`src/rtl/controle_multiciclo_if.sv`:
```
// Bundle of opcode/status inputs and datapath control outputs
// for the nRISC multicycle control unit.
interface controle_multiciclo_if;
    logic [2:0] opcode;
    logic       zero;
    logic       mem_pronto;
    logic       pc_escreve;
    logic [1:0] pc_fonte;
    logic       ir_escreve;
    logic [1:0] ula_op;
    logic       mem_le;
    logic       mem_escreve;
    logic [1:0] sinalt2;
    logic       reg_escreve;
    logic       parado;
    logic [2:0] estado;

    modport master (
        input  opcode, zero, mem_pronto,
        output pc_escreve, pc_fonte, ir_escreve, ula_op,
        output mem_le, mem_escreve, sinalt2, reg_escreve,
        output parado, estado
    );

    modport slave (
        output opcode, zero, mem_pronto,
        input  pc_escreve, pc_fonte, ir_escreve, ula_op,
        input  mem_le, mem_escreve, sinalt2, reg_escreve,
        input  parado, estado
    );
endinterface

```
`src/rtl/controle_multiciclo.sv`:
```
// Multicycle control FSM for the nRISC datapath: sequences
// fetch/decode/execute/memory/write-back and drives all selects.
module controle_multiciclo (
    input  logic clock,
    input  logic reset,
    controle_multiciclo_if.master bus
);
    localparam logic [2:0] OCIOSO  = 3'd0;
    localparam logic [2:0] BUSCA   = 3'd1;
    localparam logic [2:0] DECOD   = 3'd2;
    localparam logic [2:0] EXEC    = 3'd3;
    localparam logic [2:0] MEM     = 3'd4;
    localparam logic [2:0] ESCRITA = 3'd5;
    localparam logic [2:0] PARADO  = 3'd6;

    localparam logic [2:0] OP_ADD  = 3'b000;
    localparam logic [2:0] OP_SUB  = 3'b001;
    localparam logic [2:0] OP_LW   = 3'b010;
    localparam logic [2:0] OP_SW   = 3'b011;
    localparam logic [2:0] OP_JAL  = 3'b100;
    localparam logic [2:0] OP_BEQ  = 3'b101;
    localparam logic [2:0] OP_NOP  = 3'b110;
    localparam logic [2:0] OP_HALT = 3'b111;

    logic [2:0] r_estado;
    logic [2:0] w_prox;

    logic       w_pc_escreve;
    logic [1:0] w_pc_fonte;
    logic       w_ir_escreve;
    logic [1:0] w_ula_op;
    logic       w_mem_le;
    logic       w_mem_escreve;
    logic [1:0] w_sinalt2;
    logic       w_reg_escreve;
    logic       w_parado;

    always_ff @(posedge clock) begin
        if (reset)
            r_estado <= OCIOSO;
        else
            r_estado <= w_prox;
    end

    // Code 7 falls through to the default and recovers to OCIOSO.
    always_comb begin
        w_prox = OCIOSO;
        case (r_estado)
            OCIOSO: w_prox = BUSCA;
            BUSCA:  w_prox = DECOD;
            DECOD: begin
                case (bus.opcode)
                    OP_NOP:  w_prox = BUSCA;
                    OP_HALT: w_prox = PARADO;
                    default: w_prox = EXEC;
                endcase
            end
            EXEC: begin
                case (bus.opcode)
                    OP_LW, OP_SW: w_prox = MEM;
                    OP_BEQ:       w_prox = BUSCA;
                    default:      w_prox = ESCRITA;
                endcase
            end
            MEM: begin
                if (!bus.mem_pronto)
                    w_prox = MEM;
                else if (bus.opcode == OP_LW)
                    w_prox = ESCRITA;
                else
                    w_prox = BUSCA;
            end
            ESCRITA: w_prox = BUSCA;
            PARADO:  w_prox = PARADO;
            default: w_prox = OCIOSO;
        endcase
    end

    always_comb begin
        w_pc_escreve  = 1'b0;
        w_pc_fonte    = 2'b00;
        w_ir_escreve  = 1'b0;
        w_ula_op      = 2'b00;
        w_mem_le      = 1'b0;
        w_mem_escreve = 1'b0;
        w_sinalt2     = 2'b00;
        w_reg_escreve = 1'b0;
        w_parado      = 1'b0;
        case (r_estado)
            BUSCA: begin
                w_ir_escreve = 1'b1;
                w_pc_escreve = 1'b1;
            end
            EXEC: begin
                case (bus.opcode)
                    OP_SUB: w_ula_op = 2'b01;
                    OP_JAL: begin
                        w_pc_escreve = 1'b1;
                        w_pc_fonte   = 2'b01;
                    end
                    OP_BEQ: begin
                        w_ula_op     = 2'b10;
                        w_pc_escreve = bus.zero;
                        w_pc_fonte   = 2'b10;
                    end
                    default: w_ula_op = 2'b00;
                endcase
            end
            MEM: begin
                w_mem_le      = (bus.opcode == OP_LW);
                w_mem_escreve = (bus.opcode == OP_SW);
            end
            ESCRITA: begin
                w_reg_escreve = 1'b1;
                case (bus.opcode)
                    OP_LW:   w_sinalt2 = 2'b01;
                    OP_JAL:  w_sinalt2 = 2'b10;
                    default: w_sinalt2 = 2'b00;
                endcase
            end
            PARADO: w_parado = 1'b1;
            default: ;
        endcase
    end

    assign bus.pc_escreve  = w_pc_escreve;
    assign bus.pc_fonte    = w_pc_fonte;
    assign bus.ir_escreve  = w_ir_escreve;
    assign bus.ula_op      = w_ula_op;
    assign bus.mem_le      = w_mem_le;
    assign bus.mem_escreve = w_mem_escreve;
    assign bus.sinalt2     = w_sinalt2;
    assign bus.reg_escreve = w_reg_escreve;
    assign bus.parado      = w_parado;
    assign bus.estado      = r_estado;
endmodule
```
`src/flat_wrapper.sv`:
```
// flat-port wrapper written by rule: the top's interface ports become plain ports
module controle_multiciclo_flat 
  (clock, reset, bus_opcode, bus_zero, bus_mem_pronto, bus_pc_escreve, bus_pc_fonte, bus_ir_escreve, bus_ula_op, bus_mem_le, bus_mem_escreve, bus_sinalt2, bus_reg_escreve, bus_parado, bus_estado);
  controle_multiciclo_if bus_i ();
  input  logic clock;
  input  logic reset;
  input wire logic [$bits(bus_i.opcode)-1:0] bus_opcode;
  input wire logic [$bits(bus_i.zero)-1:0] bus_zero;
  input wire logic [$bits(bus_i.mem_pronto)-1:0] bus_mem_pronto;
  output wire logic [$bits(bus_i.pc_escreve)-1:0] bus_pc_escreve;
  output wire logic [$bits(bus_i.pc_fonte)-1:0] bus_pc_fonte;
  output wire logic [$bits(bus_i.ir_escreve)-1:0] bus_ir_escreve;
  output wire logic [$bits(bus_i.ula_op)-1:0] bus_ula_op;
  output wire logic [$bits(bus_i.mem_le)-1:0] bus_mem_le;
  output wire logic [$bits(bus_i.mem_escreve)-1:0] bus_mem_escreve;
  output wire logic [$bits(bus_i.sinalt2)-1:0] bus_sinalt2;
  output wire logic [$bits(bus_i.reg_escreve)-1:0] bus_reg_escreve;
  output wire logic [$bits(bus_i.parado)-1:0] bus_parado;
  output wire logic [$bits(bus_i.estado)-1:0] bus_estado;
  assign bus_i.opcode = bus_opcode;
  assign bus_i.zero = bus_zero;
  assign bus_i.mem_pronto = bus_mem_pronto;
  assign bus_pc_escreve = bus_i.pc_escreve;
  assign bus_pc_fonte = bus_i.pc_fonte;
  assign bus_ir_escreve = bus_i.ir_escreve;
  assign bus_ula_op = bus_i.ula_op;
  assign bus_mem_le = bus_i.mem_le;
  assign bus_mem_escreve = bus_i.mem_escreve;
  assign bus_sinalt2 = bus_i.sinalt2;
  assign bus_reg_escreve = bus_i.reg_escreve;
  assign bus_parado = bus_i.parado;
  assign bus_estado = bus_i.estado;
  controle_multiciclo u_core (.clock(clock), .reset(reset), .bus(bus_i));
endmodule
```
`config.mk`:
```
export PLATFORM = ihp-sg13g2
export DESIGN_NAME = controle_multiciclo_flat
export DESIGN_NICKNAME = d
export VERILOG_FILES = /design/src/rtl/controle_multiciclo_if.sv /design/src/rtl/controle_multiciclo.sv /design/src/flat_wrapper.sv
export SDC_FILE = /design/constraint.sdc
export NUM_CORES = 1
export LEC_CHECK = 0
export ABC_AREA = 1
export BUFFER_PORTS_ARGS = -buffer_cell sg13g2_buf_2
export CAP_MARGIN = 40
export CORE_AREA = 20 20 83 86
export CTS_CLUSTER_DIAMETER = 30
export DETAILED_ROUTE_END_ITERATION = 10
export DIE_AREA = 0 0 103 106
export PLACE_DENSITY = 0.34
export SLEW_MARGIN = 25
export SYNTH_ARGS = -nofsm -noshare
export SYNTH_HDL_FRONTEND = slang
export SYNTH_SLANG_ARGS = --single-unit
export TNS_END_PERCENT = 5
```
`constraint.sdc`:
```
create_clock -name clock -period 1 [get_ports clock]
set_clock_uncertainty 0.2 [all_clocks]
set_input_delay 0.05 -clock clock [delete_from_list [all_inputs] [get_ports clock]]
set_output_delay 0.05 -clock clock [all_outputs]
set_load 0.1 [all_outputs]
```
Yosys cells after proc, flatten, opt, wreduce, memory -nomap -nowiden --
Cells that the tools add are included. Widths: inputs -> output; s select.
Word-level totals: register bits after elaboration 3, input port bits 7, output and inout bits 15
Operators by class: equal/unequal tests 13, multiplexer cells 18, reduce and logical (&&, ||, !) cells 3
Operators with widths (count):
- $eq 3x3->1 const B | 7
- $pmux 3 s6 | 1
- $eq 3x2->1 const B | 4
- $pmux 2 s2 | 3
- $pmux 3 s2 | 2
- $eq 3x1->1 const B | 2
- $mux 2 | 3
- $mux 3 | 2
- $mux 1 | 5
- $pmux 1 s2 | 2
- $reduce_or 2->1 | 2
- $logic_not 3->1 | 1

Longest topological paths before layout --
Gate-level depths: netlist (run 1).
depth after elaboration 4, mapped depth 6

Least setup slack after synthesis (run 1) --
OpenSTA, ideal clock, no wires.
kind register -> output, start point reg u_core.r_estado[1], in the netlist u_core.bus.estado[1], end point out bus_ula_op[0], arrival time 2040 ps, data required time 750 ps, path slack -1290 ps, cell stages (with the launch flop) 3, buffers on the path 0, path through dfrbpq_1 nand3_1 nor4_1
Between the ends: longest elaborated chain between the ends 2
Ends and longest elaborated chain:
- start, declared | line controle_multiciclo.sv:25 | logic [2:0] r_estado;
- start signal, assigned | line controle_multiciclo.sv:42 | r_estado <= w_prox;
- $eq 3x2->1 | line controle_multiciclo.sv:89 | case (r_estado)
- $mux 2 | line controle_multiciclo.sv:89
- end, declared | line flat_wrapper.sv:13 | output wire logic [$bits(bus_i.ula_op)-1:0] bus_ula_op;
Every way passes these cells.

Worst setup path in the final report (run 1) --
start point reg u_core.r_estado[1], in the netlist u_core.bus.estado[1], end point out bus_pc_escreve
Between the ends: longest elaborated chain between the ends 2, elaborated cells on any way between the ends 3, those cells by class eq/ne: 2; mux: 1
Ends and longest elaborated chain:
- $eq 3x2->1 or $eq 3x1->1 (tied branches) | line controle_multiciclo.sv:89
- $pmux 1 s2 * | line controle_multiciclo.sv:89
- end, declared | line flat_wrapper.sv:10 | output wire logic [$bits(bus_i.pc_escreve)-1:0] bus_pc_escreve;
Every way passes the cells marked *; elsewhere a longest branch is shown, timed or not.

==> results of run 1 <==
[worst reg2reg max path, stage delays in order, from the launching register on]
cell      delay, ns
dfrbpq_2       0.20
buf_2          0.09
nor2_2         0.07
buf_2          0.09
inv_2          0.04
nor2_2         0.11
nor2_1         0.06
a21oi_1        0.06
[layer usage]
layer | vias up | global-route usage, % | routed length (µm)
Metal5 | - | 0 | 0
Metal4 | 0 | 0 | 6
Metal3 | 2 | 4.05 | 829
Metal2 | 203 | 7.54 | 1280
Metal1 | 282 | - | -
[layout by cell type, fill, tap and decap left out]
cell type / Yosys / layout
a21oi_1: 4 / 2
a21oi_2: 0 / 2
buf_1: 1 / 12
buf_16: 0 / 11
buf_2: 0 / 17
buf_4: 0 / 1
buf_8: 0 / 4
dfrbpq_2: 0 / 3
dlygate4sd3_1: 0 / 1
inv_1: 8 / 8
inv_2: 0 / 1
inv_4: 3 / 2
inv_8: 0 / 1
nand2_1: 13 / 10
nand2_2: 0 / 3
nand3_1: 3 / 3
nand4_1: 1 / 1
nor2_1: 11 / 6
nor2_2: 4 / 9
nor2b_1: 3 / 3
nor3_2: 1 / 3
nor4_2: 0 / 2
o21ai_1: 1 / 1
tiehi: 1 / 3
[final cells by class]
class	count	share of cell area (%)
inverter	11	5.36
clock inverter	1	0.342
clock buffer	3	1.71
tie	3	1.37
timing repair buffer	43	52.7
multi-input combinational	45	29.0
sequential	3	9.58
[metrics by stage]
step / setup slack, ns / cell area [µm²] / TNS [ns] / std cells / hold WS [ns]
floorplan: -0.578 / 686 / -4.84 / 63 / -0.0261
global placement: -0.0594 / 1420 / -0.106 / 99 / 0.0433
detailed placement: -0.0482 / 1420 / -0.135 / 99 / 0.0451
CTS: -0.167 / 1520 / -1.59 / 107 / 0.0230
global route: -0.214 / 1590 / -2.28 / 109 / 0.0251
finish: -0.135 / 1590 / -1.35 / 109 / 0.0183
[cells by family after synthesis]
kind of cell,Yosys count
flip-flops,3
AND/OR/NAND/NOR,40
other,1
AO/OA/AOI/OAI,5
buffers and inverters,12
[where the power goes]
part / switching, W / internal, W / total (W)
combinational: 0.000190 / 0.000130 / 0.000319
sequential: 0.0000109 / 0.000182 / 0.000193
clock: 0.0000380 / 0.0000614 / 0.0000996
[final timing paths]
path / end / slack, ns
min reg2reg: u_core.bus.estado[1]$_SDFF_PP0_ / 0.29
min: u_core.bus.estado[1]$_SDFF_PP0_ / 0.02
max: bus_pc_escreve / -0.14
max reg2reg: u_core.bus.estado[1]$_SDFF_PP0_ / -0.04
[what timing repair did]
item,in CTS,in global routing
hold buffers,1,0
endpoints found under the setup margin,12,15
setup buffers,3,2
resized for setup,7,9
pin swaps,6,7
endpoints found under the hold margin,3,0
==> results.sh, run 1 <==
export IMPL_grt_remaining_overflow=0
export IMPL_critPathTopFamily="simple AND/OR/NAND/NOR gates"
export IMPL_fill_cells=252
export IMPL_drt_first_pass_iters=4
export IMPL_max_slew_margin_rel_pct=91.4
export IMPL_yosys_area_top_type="dfrbpq_1"
export IMPL_ir_drop_uv=2820
export IMPL_die_area_um2=10900
export IMPL_io_pins=22
export IMPL_synth_most_common_cell="nand2_1"
export IMPL_first_global_vias=536
export IMPL_required_ns=0.75
export IMPL_track_usage_pct=2.76
export IMPL_power_density_nw_per_um2=384
export IMPL_cts_tree="done"
export IMPL_crit_start="u_core.bus.estado[1]$_SDFF_PP0_"
export IMPL_io_buffers=21
export IMPL_die_w_um=103
export IMPL_synth_commonest_cells="nand2_1 (13), nor2_1 (11), inv_1 (8)"
export IMPL_yosys_area_top_type_share_pct=23.6
export IMPL_rows=16
export IMPL_synth_ff_latch_count=3
export IMPL_tap_cells=0
export IMPL_synth_comb_area_leader="simple AND/OR/NAND/NOR gates"
export IMPL_synthXorXnorAreaFrac_pct=0
export IMPL_synth_mux_area_share_pct=0
export IMPL_multi_input_area_um2=461
export IMPL_synth_top_cells_by_area="dfrbpq_1 (24%), nand2_1 (15%), nor2_1 (13%), inv_1 (7.0%), nor2_2 (7.0%)"
export IMPL_worst_pin_slew_ns=0.216
export IMPL_crit_buf_inv=2
export IMPL_synth_compound_area_share_pct=7.29
export IMPL_grt_setup_unrepaired="yes"
export IMPL_worst_path_max_fanout=5
export IMPL_worstSetupPathType="flop to output port"
export IMPL_r2r_cells=7
export IMPL_synth_main_ff_cell="dfrbpq_1"
export IMPL_largest_reg_flops=3
export IMPL_regArea_um2=152
export IMPL_gp_congestion=0.539
export IMPL_holdPathStages=4
export IMPL_ys_seq_area_share_pct=23.6
export IMPL_start_util_pct=16.5
export IMPL_core_um2=3770
export IMPL_path_depth=6
export IMPL_cp_start_kind="flop"
export IMPL_antenna_found_initial=0
export IMPL_h_tree_depth=1
export IMPL_path_cells="nand3_1, buf_4, nor2_2, a21oi_2, nand2_2, buf_16"
export IMPL_fanout_violations=0
export IMPL_drt_wirelength_per_cell_um=19.4
export IMPL_finalHoldViolCount=0
export IMPL_viasPerCell=4.47
export IMPL_status="complete, but fails checks"
export IMPL_fin_crit_ns=1.14
export IMPL_violations="setup timing"
export IMPL_synthCells=61
export IMPL_post_route_util_pct=42.2
export IMPL_hp_start="bus_opcode[1]"
export IMPL_cpPeakStageDelay_ns=0.21
export IMPL_fin_crit_sh_pct=114
export IMPL_rr_startpoint="u_core.bus.estado[0]$_SDFF_PP0_"
export IMPL_grt_max_degree=9
export IMPL_routed_wl_mm=2.12
export IMPL_maxCapViolations=0
export IMPL_cts_sinks=3
export IMPL_nets=117
export IMPL_drt_drc_violations_left=0
export IMPL_antenna_left=0
export IMPL_synth_warnings=1
export IMPL_p_leak_nw=156
export IMPL_fmax_ghz=0.881
export IMPL_cts_root_buf="buf_2"
export IMPL_synth_area_per_cell_um2=10.2
export IMPL_vias=487
export IMPL_diodes=0
export IMPL_grt_pass1_wl_mm=3.33
export IMPL_cp_data_arrival_time_ns=0.89
export IMPL_worstHoldPathType="primary input to flop"
export IMPL_fin_ws_ns=-0.135
export IMPL_synth_simple_area_share_pct=54.5
export IMPL_drive_gt1_share_pct=54.1
export IMPL_total_power_w=0.000611
export IMPL_clk_pin_slew_ns=0.03
export IMPL_synth_cell_type_count=16
export IMPL_endpoint_kind="output port"
export IMPL_die_y_um=106
export IMPL_clockBufferDepth=2
export IMPL_area_growth_pct=156
export IMPL_drv_slew=0
export IMPL_cts_buffers=3
export IMPL_first_iter_violations=36
export IMPL_dp_hpwl_mm=1.76
export IMPL_slowest_stage="dfrbpq_2"
export IMPL_syn_area_um2=622
export IMPL_setup_viol=14
export IMPL_insertion_delay_ns=0.13
(Power assumes the default switching activity.)
==> inputs of run 2 (changes only) <==
--- a/config.mk
+++ b/config.mk
@@ -5,14 +5,13 @@
 export SDC_FILE = /design/constraint.sdc
 export NUM_CORES = 1
 export LEC_CHECK = 0
-export ABC_AREA = 1
 export BUFFER_PORTS_ARGS = -buffer_cell sg13g2_buf_2
 export CAP_MARGIN = 40
 export CORE_AREA = 20 20 83 86
 export CTS_CLUSTER_DIAMETER = 30
 export DETAILED_ROUTE_END_ITERATION = 10
 export DIE_AREA = 0 0 103 106
-export PLACE_DENSITY = 0.34
+export PLACE_DENSITY = 0.32
 export SLEW_MARGIN = 25
 export SYNTH_ARGS = -nofsm -noshare
 export SYNTH_HDL_FRONTEND = slang
==> run 2 against run 1 <==
Net effect:
- the flow still finishes with violations (setup timing)
- sequential share of layout area is 1.2 points higher
- non-clock buffer count up 3
- die area did not move
- utilization shrank 4.6 points
- combinational power fell by 3%
- area after synthesis fell by 15%
- critical path depth unchanged
- design area decreased by 11%
- sequential cell count unchanged
- first-iteration DRC count shrank 69%
- critical endpoint is now bus_ula_op[1]
- largest cell class unchanged
- highest routed layer unchanged
==> results.sh, run 2 <==
export IMPL_yosys_area_top_type_share_pct=27.6
export IMPL_cts_root_buf="buf_2"
export IMPL_layout_cells_most_common="buf_1"
export IMPL_violations="setup timing"
export IMPL_crit_buf_inv=3
export IMPL_worst_path_max_fanout=4
export IMPL_worstHoldPathType="primary input to flop"
export IMPL_io_pins=22
export IMPL_synth_cell_type_count=21
export IMPL_max_slew_margin_rel_pct=91.3
export IMPL_cts_buffers=3
export IMPL_die_area_um2=10900
export IMPL_vias=444
export IMPL_dp_worst_setup_slack_ns=-0.0836
export IMPL_fin_crit_ns=1.20
export IMPL_nets=104
export IMPL_final_cell_mix="buf_1 (21), buf_2 (13), buf_16 (10)"
export IMPL_grt_remaining_overflow=0
export IMPL_power_density_nw_per_um2=421
export IMPL_routed_wl_mm=1.83
export IMPL_antenna_left=0
export IMPL_worst_r2r_setup_slack_ns=-0.03
export IMPL_synth_ff_latch_count=3
export IMPL_antenna_found_initial=0
export IMPL_drt_metal2_wl_um=998
export IMPL_p_leak_nw=164
export IMPL_synth_most_common_cell="nor2_1"
export IMPL_wl_metal4_um=17
export IMPL_fin_ws_ns=-0.197
export IMPL_clockBufferDepth=2
export IMPL_synth_commonest_cells="nor2_1 (6), inv_1 (4), nand2b_1 (4), o21ai_1 (4)"
export IMPL_h_tree_depth=1
export IMPL_power_switching_w=0.000221
export IMPL_grt_setup_unrepaired="yes"
export IMPL_cpPeakStageDelay_ns=0.21
export IMPL_synth_top_cells_by_area="dfrbpq_1 (28%), nor2_1 (8.2%), nand2b_1 (6.8%), o21ai_1 (6.8%), nor2b_1 (5.1%)"
export IMPL_metal3WireLength_um=817
export IMPL_power_frac_seq_pct=32.1
export IMPL_gp_congestion=0.495
export IMPL_drt_drc_violations_left=0
export IMPL_start_util_pct=14.1
export IMPL_fmax_ghz=0.835
export IMPL_tap_cells=0
export IMPL_intPower_w=0.000377
export IMPL_diodes=0
export IMPL_area_growth_pct=167
export IMPL_cts_sinks=3
export IMPL_worst_pin_slew_ns=0.219
export IMPL_die_y_um=106
export IMPL_cp_start_kind="flop"
export IMPL_fanout_violations=0
export IMPL_track_usage_pct=2.47
export IMPL_largest_reg_flops=3
export IMPL_rows=16
export IMPL_grt_pass1_wl_mm=2.92
export IMPL_fill_cells=251
export IMPL_ys_seq_area_share_pct=27.6
export IMPL_synth_warnings=1
export IMPL_core_um2=3770
export IMPL_ir_drop_uv=1330
export IMPL_grt_max_degree=8
export IMPL_first_iter_violations=11
export IMPL_io_buffers=21
export IMPL_drt_wirelength_per_cell_um=19.1
export IMPL_synth_main_ff_cell="dfrbpq_1"
export IMPL_fin_crit_sh_pct=120
export IMPL_p_comb_share_pct=51.6
export IMPL_maxCapViolations=0
export IMPL_swShare_pct=36.9
export IMPL_die_w_um=103
export IMPL_placed_area_um2=1240
export IMPL_yosys_area_top_type="dfrbpq_1"
export IMPL_synthCells=45
export IMPL_viasPerCell=4.63
export IMPL_syn_area_um2=532
export IMPL_clkPwrFrac_pct=16.3
export IMPL_endpoint_kind="output port"
export IMPL_synth_area_per_cell_um2=11.8
export IMPL_required_ns=0.75
export IMPL_final_cell_area_um2=1420
export IMPL_finalHoldViolCount=0
export IMPL_worstSetupPathType="flop to output port"
export IMPL_path_cells="inv_4, nor2_2, nand3_1, buf_1, nor2_2, buf_16"
export IMPL_drv_slew=0
export IMPL_crit_path_frequent_cell="nor2_2"
export IMPL_slowest_stage="dfrbpq_2"
export IMPL_critPathTopFamily="simple AND/OR/NAND/NOR gates"
export IMPL_insertion_delay_ns=0.13
export IMPL_dp_hpwl_mm=1.53
export IMPL_setup_viol=11
export IMPL_status="complete, but fails checks"
export IMPL_first_global_vias=475
export IMPL_cp_data_arrival_time_ns=0.95
export IMPL_drt_first_pass_iters=4
export IMPL_cts_tree="done"
export IMPL_drive_gt1_share_pct=46.9
export IMPL_clk_pin_slew_ns=0.03
==> run 2: cell types whose count changed in the layout (fill, tap and decap cells not counted), sizes merged, moves of 2 or more <==
| cell | change |
|---|---|
| nand3b | +2 |
| o21ai | +3 |
| inv | -6 |
| nand2 | -9 |
| buf | +2 |
| nand2b | +4 |
| a21oi | -2 |
| nor2 | -8 |
==> run 2: final timing paths <==
path / depth (start not counted) / end / from
hold reg to reg: 2 / u_core.bus.estado[2]$_SDFF_PP0_ / u_core.bus.estado[1]$_SDFF_PP0_
setup / recovery: 6 / bus_ula_op[1] / u_core.bus.estado[1]$_SDFF_PP0_
hold / removal: 4 / u_core.bus.estado[0]$_SDFF_PP0_ / bus_opcode[0]
setup reg to reg: 6 / u_core.bus.estado[0]$_SDFF_PP0_ / u_core.bus.estado[1]$_SDFF_PP0_
==> run 2: power groups by stage <==
| stage | clock, W | sequential, W | combinational, W |
|---|---|---|---|
| global placement | 0 | 0.000194 | 0.000279 |
| global route | 0.000115 | 0.000192 | 0.000325 |
| detailed placement | 0 | 0.000194 | 0.000276 |
| CTS | 0.000102 | 0.000192 | 0.000295 |
| floorplan | 0 | 0.000238 | 0.000108 |
| finish | 0.0000976 | 0.000192 | 0.000308 |
==> run 2: layout make-up <==
cell class | instances | area (µm²) | area share [%]
Timing Repair Buffer | 46 | 791 | 55.8
Tie cell | 3 | 21.8 | 1.53
Clock inverter | 1 | 5.44 | 0.384
Sequential cell | 3 | 152 | 10.7
Multi-Input combinational cell | 35 | 385 | 27.1
Clock buffer | 3 | 27.2 | 1.92
Inverter | 5 | 36.3 | 2.56
==> run 2: timing repair <==
item                       in CTS  in global routing
cloned                          0                  0
setup buffers                   5                  4
pin swaps                       5                  6
hold buffers                    2                  0
gates resized for setup         8                  4
hold endpoints to repair        3                  0
setup endpoints to repair      12                 15
==> run 2: per-stage QoR <==
step	TNS (ns)	power (W)	cells	util, %	hold slack, ns
2_1_floorplan	-5.38	0.000346	47	-	-0.0973
3_3_place_gp	-0.367	0.000472	81	32.9	-0.0110
3_5_place_dp	-0.415	0.000470	81	32.9	-0.0115
4_1_cts	-1.78	0.000589	92	36.6	0.0582
5_1_grt	-2.30	0.000632	96	37.6	0.0674
6_report	-1.31	0.000598	96	37.6	0.0467
==> run 2: layer usage <==
metal	global-route usage [%]	up-vias	part of all wire, %
Metal1	-	251	-
Metal2	6.21	189	54
Metal3	3.98	4	45
Metal4	0	0	0.93
Metal5	0	-	0
==> run 2: cells by family (layout without fill, tap and decap cells) <==
group | Yosys count | after routing | share of synthesized area, %
multiplexers | 1 | 1 | 3.41
buffers and inverters | 6 | 55 | 7.51
AND/OR/NAND/NOR | 27 | 27 | 47.1
flip-flops | 3 | 3 | 27.6
other | 1 | 3 | 1.37
AO/OA/AOI/OAI | 7 | 7 | 13.0
==> run 2: worst reg2reg max path: cells and delay by family (launching register included) <==
kind | cells | stage delay [ns]
buffers and inverters | 2 | 0.16
flip-flops | 1 | 0.21
AND/OR/NAND/NOR | 3 | 0.28
AO/OA/AOI/OAI | 1 | 0.06
==> inputs of run 3 (changes only) <==
--- a/config.mk
+++ b/config.mk
@@ -12,6 +12,7 @@
 export DETAILED_ROUTE_END_ITERATION = 10
 export DIE_AREA = 0 0 103 106
 export PLACE_DENSITY = 0.32
+export SKIP_LAST_GASP = 1
 export SLEW_MARGIN = 25
 export SYNTH_ARGS = -nofsm -noshare
 export SYNTH_HDL_FRONTEND = slang
==> constraint.sdc (replaced) <==
create_clock -name clock -period 1.2 [get_ports clock]
set_clock_uncertainty 0.2 [all_clocks]
set_input_delay 0.06 -clock clock [delete_from_list [all_inputs] [get_ports clock]]
set_output_delay 0.06 -clock clock [all_outputs]
set_load 0.1 [all_outputs]
==> run 3 against run 2 <==
Net effect:
- the run now ends clean
- die area did not move
- final cell count down 17%
- worst hold slack worse by 0.010 ns
- first-iteration DRC count grew 82%
- clock power down 17%
- largest cell class is now multi-input combinational cells
==> results.sh, run 3 (synthesis gave the netlist of run 2 again) <==
export IMPL_power_density_nw_per_um2=468
export IMPL_regArea_um2=152
export IMPL_routed_wl_mm=1.78
export IMPL_final_cell_area_um2=929
export IMPL_worst_pin_slew_ns=0.218
export IMPL_grt_pass1_wl_mm=2.68
export IMPL_drt_first_pass_iters=3
export IMPL_io_pins=22
export IMPL_cts_root_buf="buf_2"
export IMPL_first_global_vias=411
export IMPL_core_um2=3770
export IMPL_rows=16
export IMPL_worstHoldPathType="primary input to flop"
export IMPL_io_buffers=21
export IMPL_antenna_found_initial=0
export IMPL_p_leak_nw=178
export IMPL_nets=88
export IMPL_endpoint_kind="output port"
export IMPL_finalHoldViolCount=0
export IMPL_status="complete, no violations"
export IMPL_insertion_delay_ns=0.13
export IMPL_tap_cells=0
export IMPL_cts_tree="done"
export IMPL_cts_buffers=3
export IMPL_grt_max_degree=9
export IMPL_gp_congestion=0.518
export IMPL_fin_crit_sh_pct=97.9
export IMPL_clk_pin_slew_ns=0.03
export IMPL_maxCapViolations=0
export IMPL_grt_setup_unrepaired="yes"
export IMPL_cp_data_arrival_time_ns=0.91
export IMPL_track_usage_pct=2.36
export IMPL_fill_cells=293
export IMPL_drt_metal2_wl_mm=1.01
export IMPL_ir_drop_uv=3030
export IMPL_dp_hpwl_mm=1.51
export IMPL_dp_cells=68
export IMPL_cts_sinks=3
export IMPL_layout_cells_most_common="buf_2"
export IMPL_die_area_um2=10900
export IMPL_wl_metal4_um=0
export IMPL_drive_gt1_share_pct=46.3
export IMPL_viasPerCell=4.70
export IMPL_final_cells=80
export IMPL_die_y_um=106
export IMPL_drt_drc_violations_left=0
export IMPL_placed_area_um2=786
export IMPL_drv_slew=0
export IMPL_die_w_um=103
export IMPL_largest_reg_flops=3
export IMPL_h_tree_depth=1
export IMPL_required_ns=0.94
export IMPL_multi_input_area_um2=367
export IMPL_fin_crit_ns=1.17
export IMPL_max_slew_margin_rel_pct=91.3
export IMPL_setup_viol=0
export IMPL_grt_remaining_overflow=0
export IMPL_diodes=0
export IMPL_cp_start_kind="flop"
export IMPL_final_cell_mix="buf_2 (18), buf_4 (6), buf_1 (6)"
export IMPL_clockBufferDepth=2
export IMPL_fmax_ghz=0.852
export IMPL_vias=376
export IMPL_first_iter_violations=20
export IMPL_antenna_left=0
export IMPL_setup_tns_ns=0
export IMPL_fanout_violations=0
export IMPL_metal3WireLength_um=767
export IMPL_start_util_pct=14.1
export IMPL_worst_path_max_fanout=7
export IMPL_area_growth_pct=74.7
export IMPL_worstSetupPathType="flop to output port"
export IMPL_drt_wirelength_per_cell_um=22.2
==> run 3: repair_timing <==
item / 4_1_cts / 5_1_grt
endpoints found under the hold margin: 3 / 0
hold buffers: 2 / 0
setup endpoints to repair: 7 / 10
setup buffers: 1 / 5
resized for setup: 0 / 5
pin swaps: 0 / 1
gates cloned: 0 / 0
==> run 3: critical path: stages (launching register included) <==
cell	delay [ns]
dfrbpq_2	0.22
nor2b_1	0.18
nand2b_1	0.15
o21ai_1	0.10
buf_8	0.15
==> run 3: layer usage <==
layer   vias to the layer above  global-route usage, %  part of all wire [%]
Metal1                      218                      -                     -
Metal3                        0                   3.75                    43
Metal5                        -                      0                     0
Metal4                        0                      0                     0
Metal2                      158                   6.02                    57
==> run 3: layout make-up <==
class / instances / area share [%]
multi-input cells: 35 / 39.5
repair buffers: 30 / 34.8
flip-flops and latches: 3 / 16.4
inverters: 5 / 3.52
clock buffers: 3 / 2.93
tie cells: 3 / 2.34
clock inverters: 1 / 0.586
==> run 3: path summary, 6_finish.rpt <==
check	from	end	slack, ns	cells past startpoint
hold reg to reg	u_core.bus.estado[1]$_SDFF_PP0_	u_core.bus.estado[2]$_SDFF_PP0_	0.18	2
hold / removal	bus_opcode[1]	u_core.bus.estado[2]$_SDFF_PP0_	0.04	3
setup / recovery	u_core.bus.estado[0]$_SDFF_PP0_	bus_pc_escreve	0.03	4
setup reg to reg	u_core.bus.estado[1]$_SDFF_PP0_	u_core.bus.estado[0]$_SDFF_PP0_	0.22	5
==> run 3: power breakdown <==
part,total [W],internal (W),switching [W]
logic,0.000191,0.0000628,0.000128
registers,0.000163,0.000151,0.0000117
clock network,0.0000810,0.0000511,0.0000297
==> run 3: stage by stage <==
stage          total power, W  worst slack [ns]  hold WS, ns  utilization, %
2_1_floorplan        0.000288            -0.486      -0.0873               -
3_3_place_gp         0.000341            0.0967      0.00163            20.8
3_5_place_dp         0.000340             0.106     -0.00149            20.8
4_1_cts              0.000429           -0.0384       0.0443            22.9
5_1_grt              0.000460           -0.0656       0.0650            24.6
6_report             0.000435            0.0257       0.0366            24.6
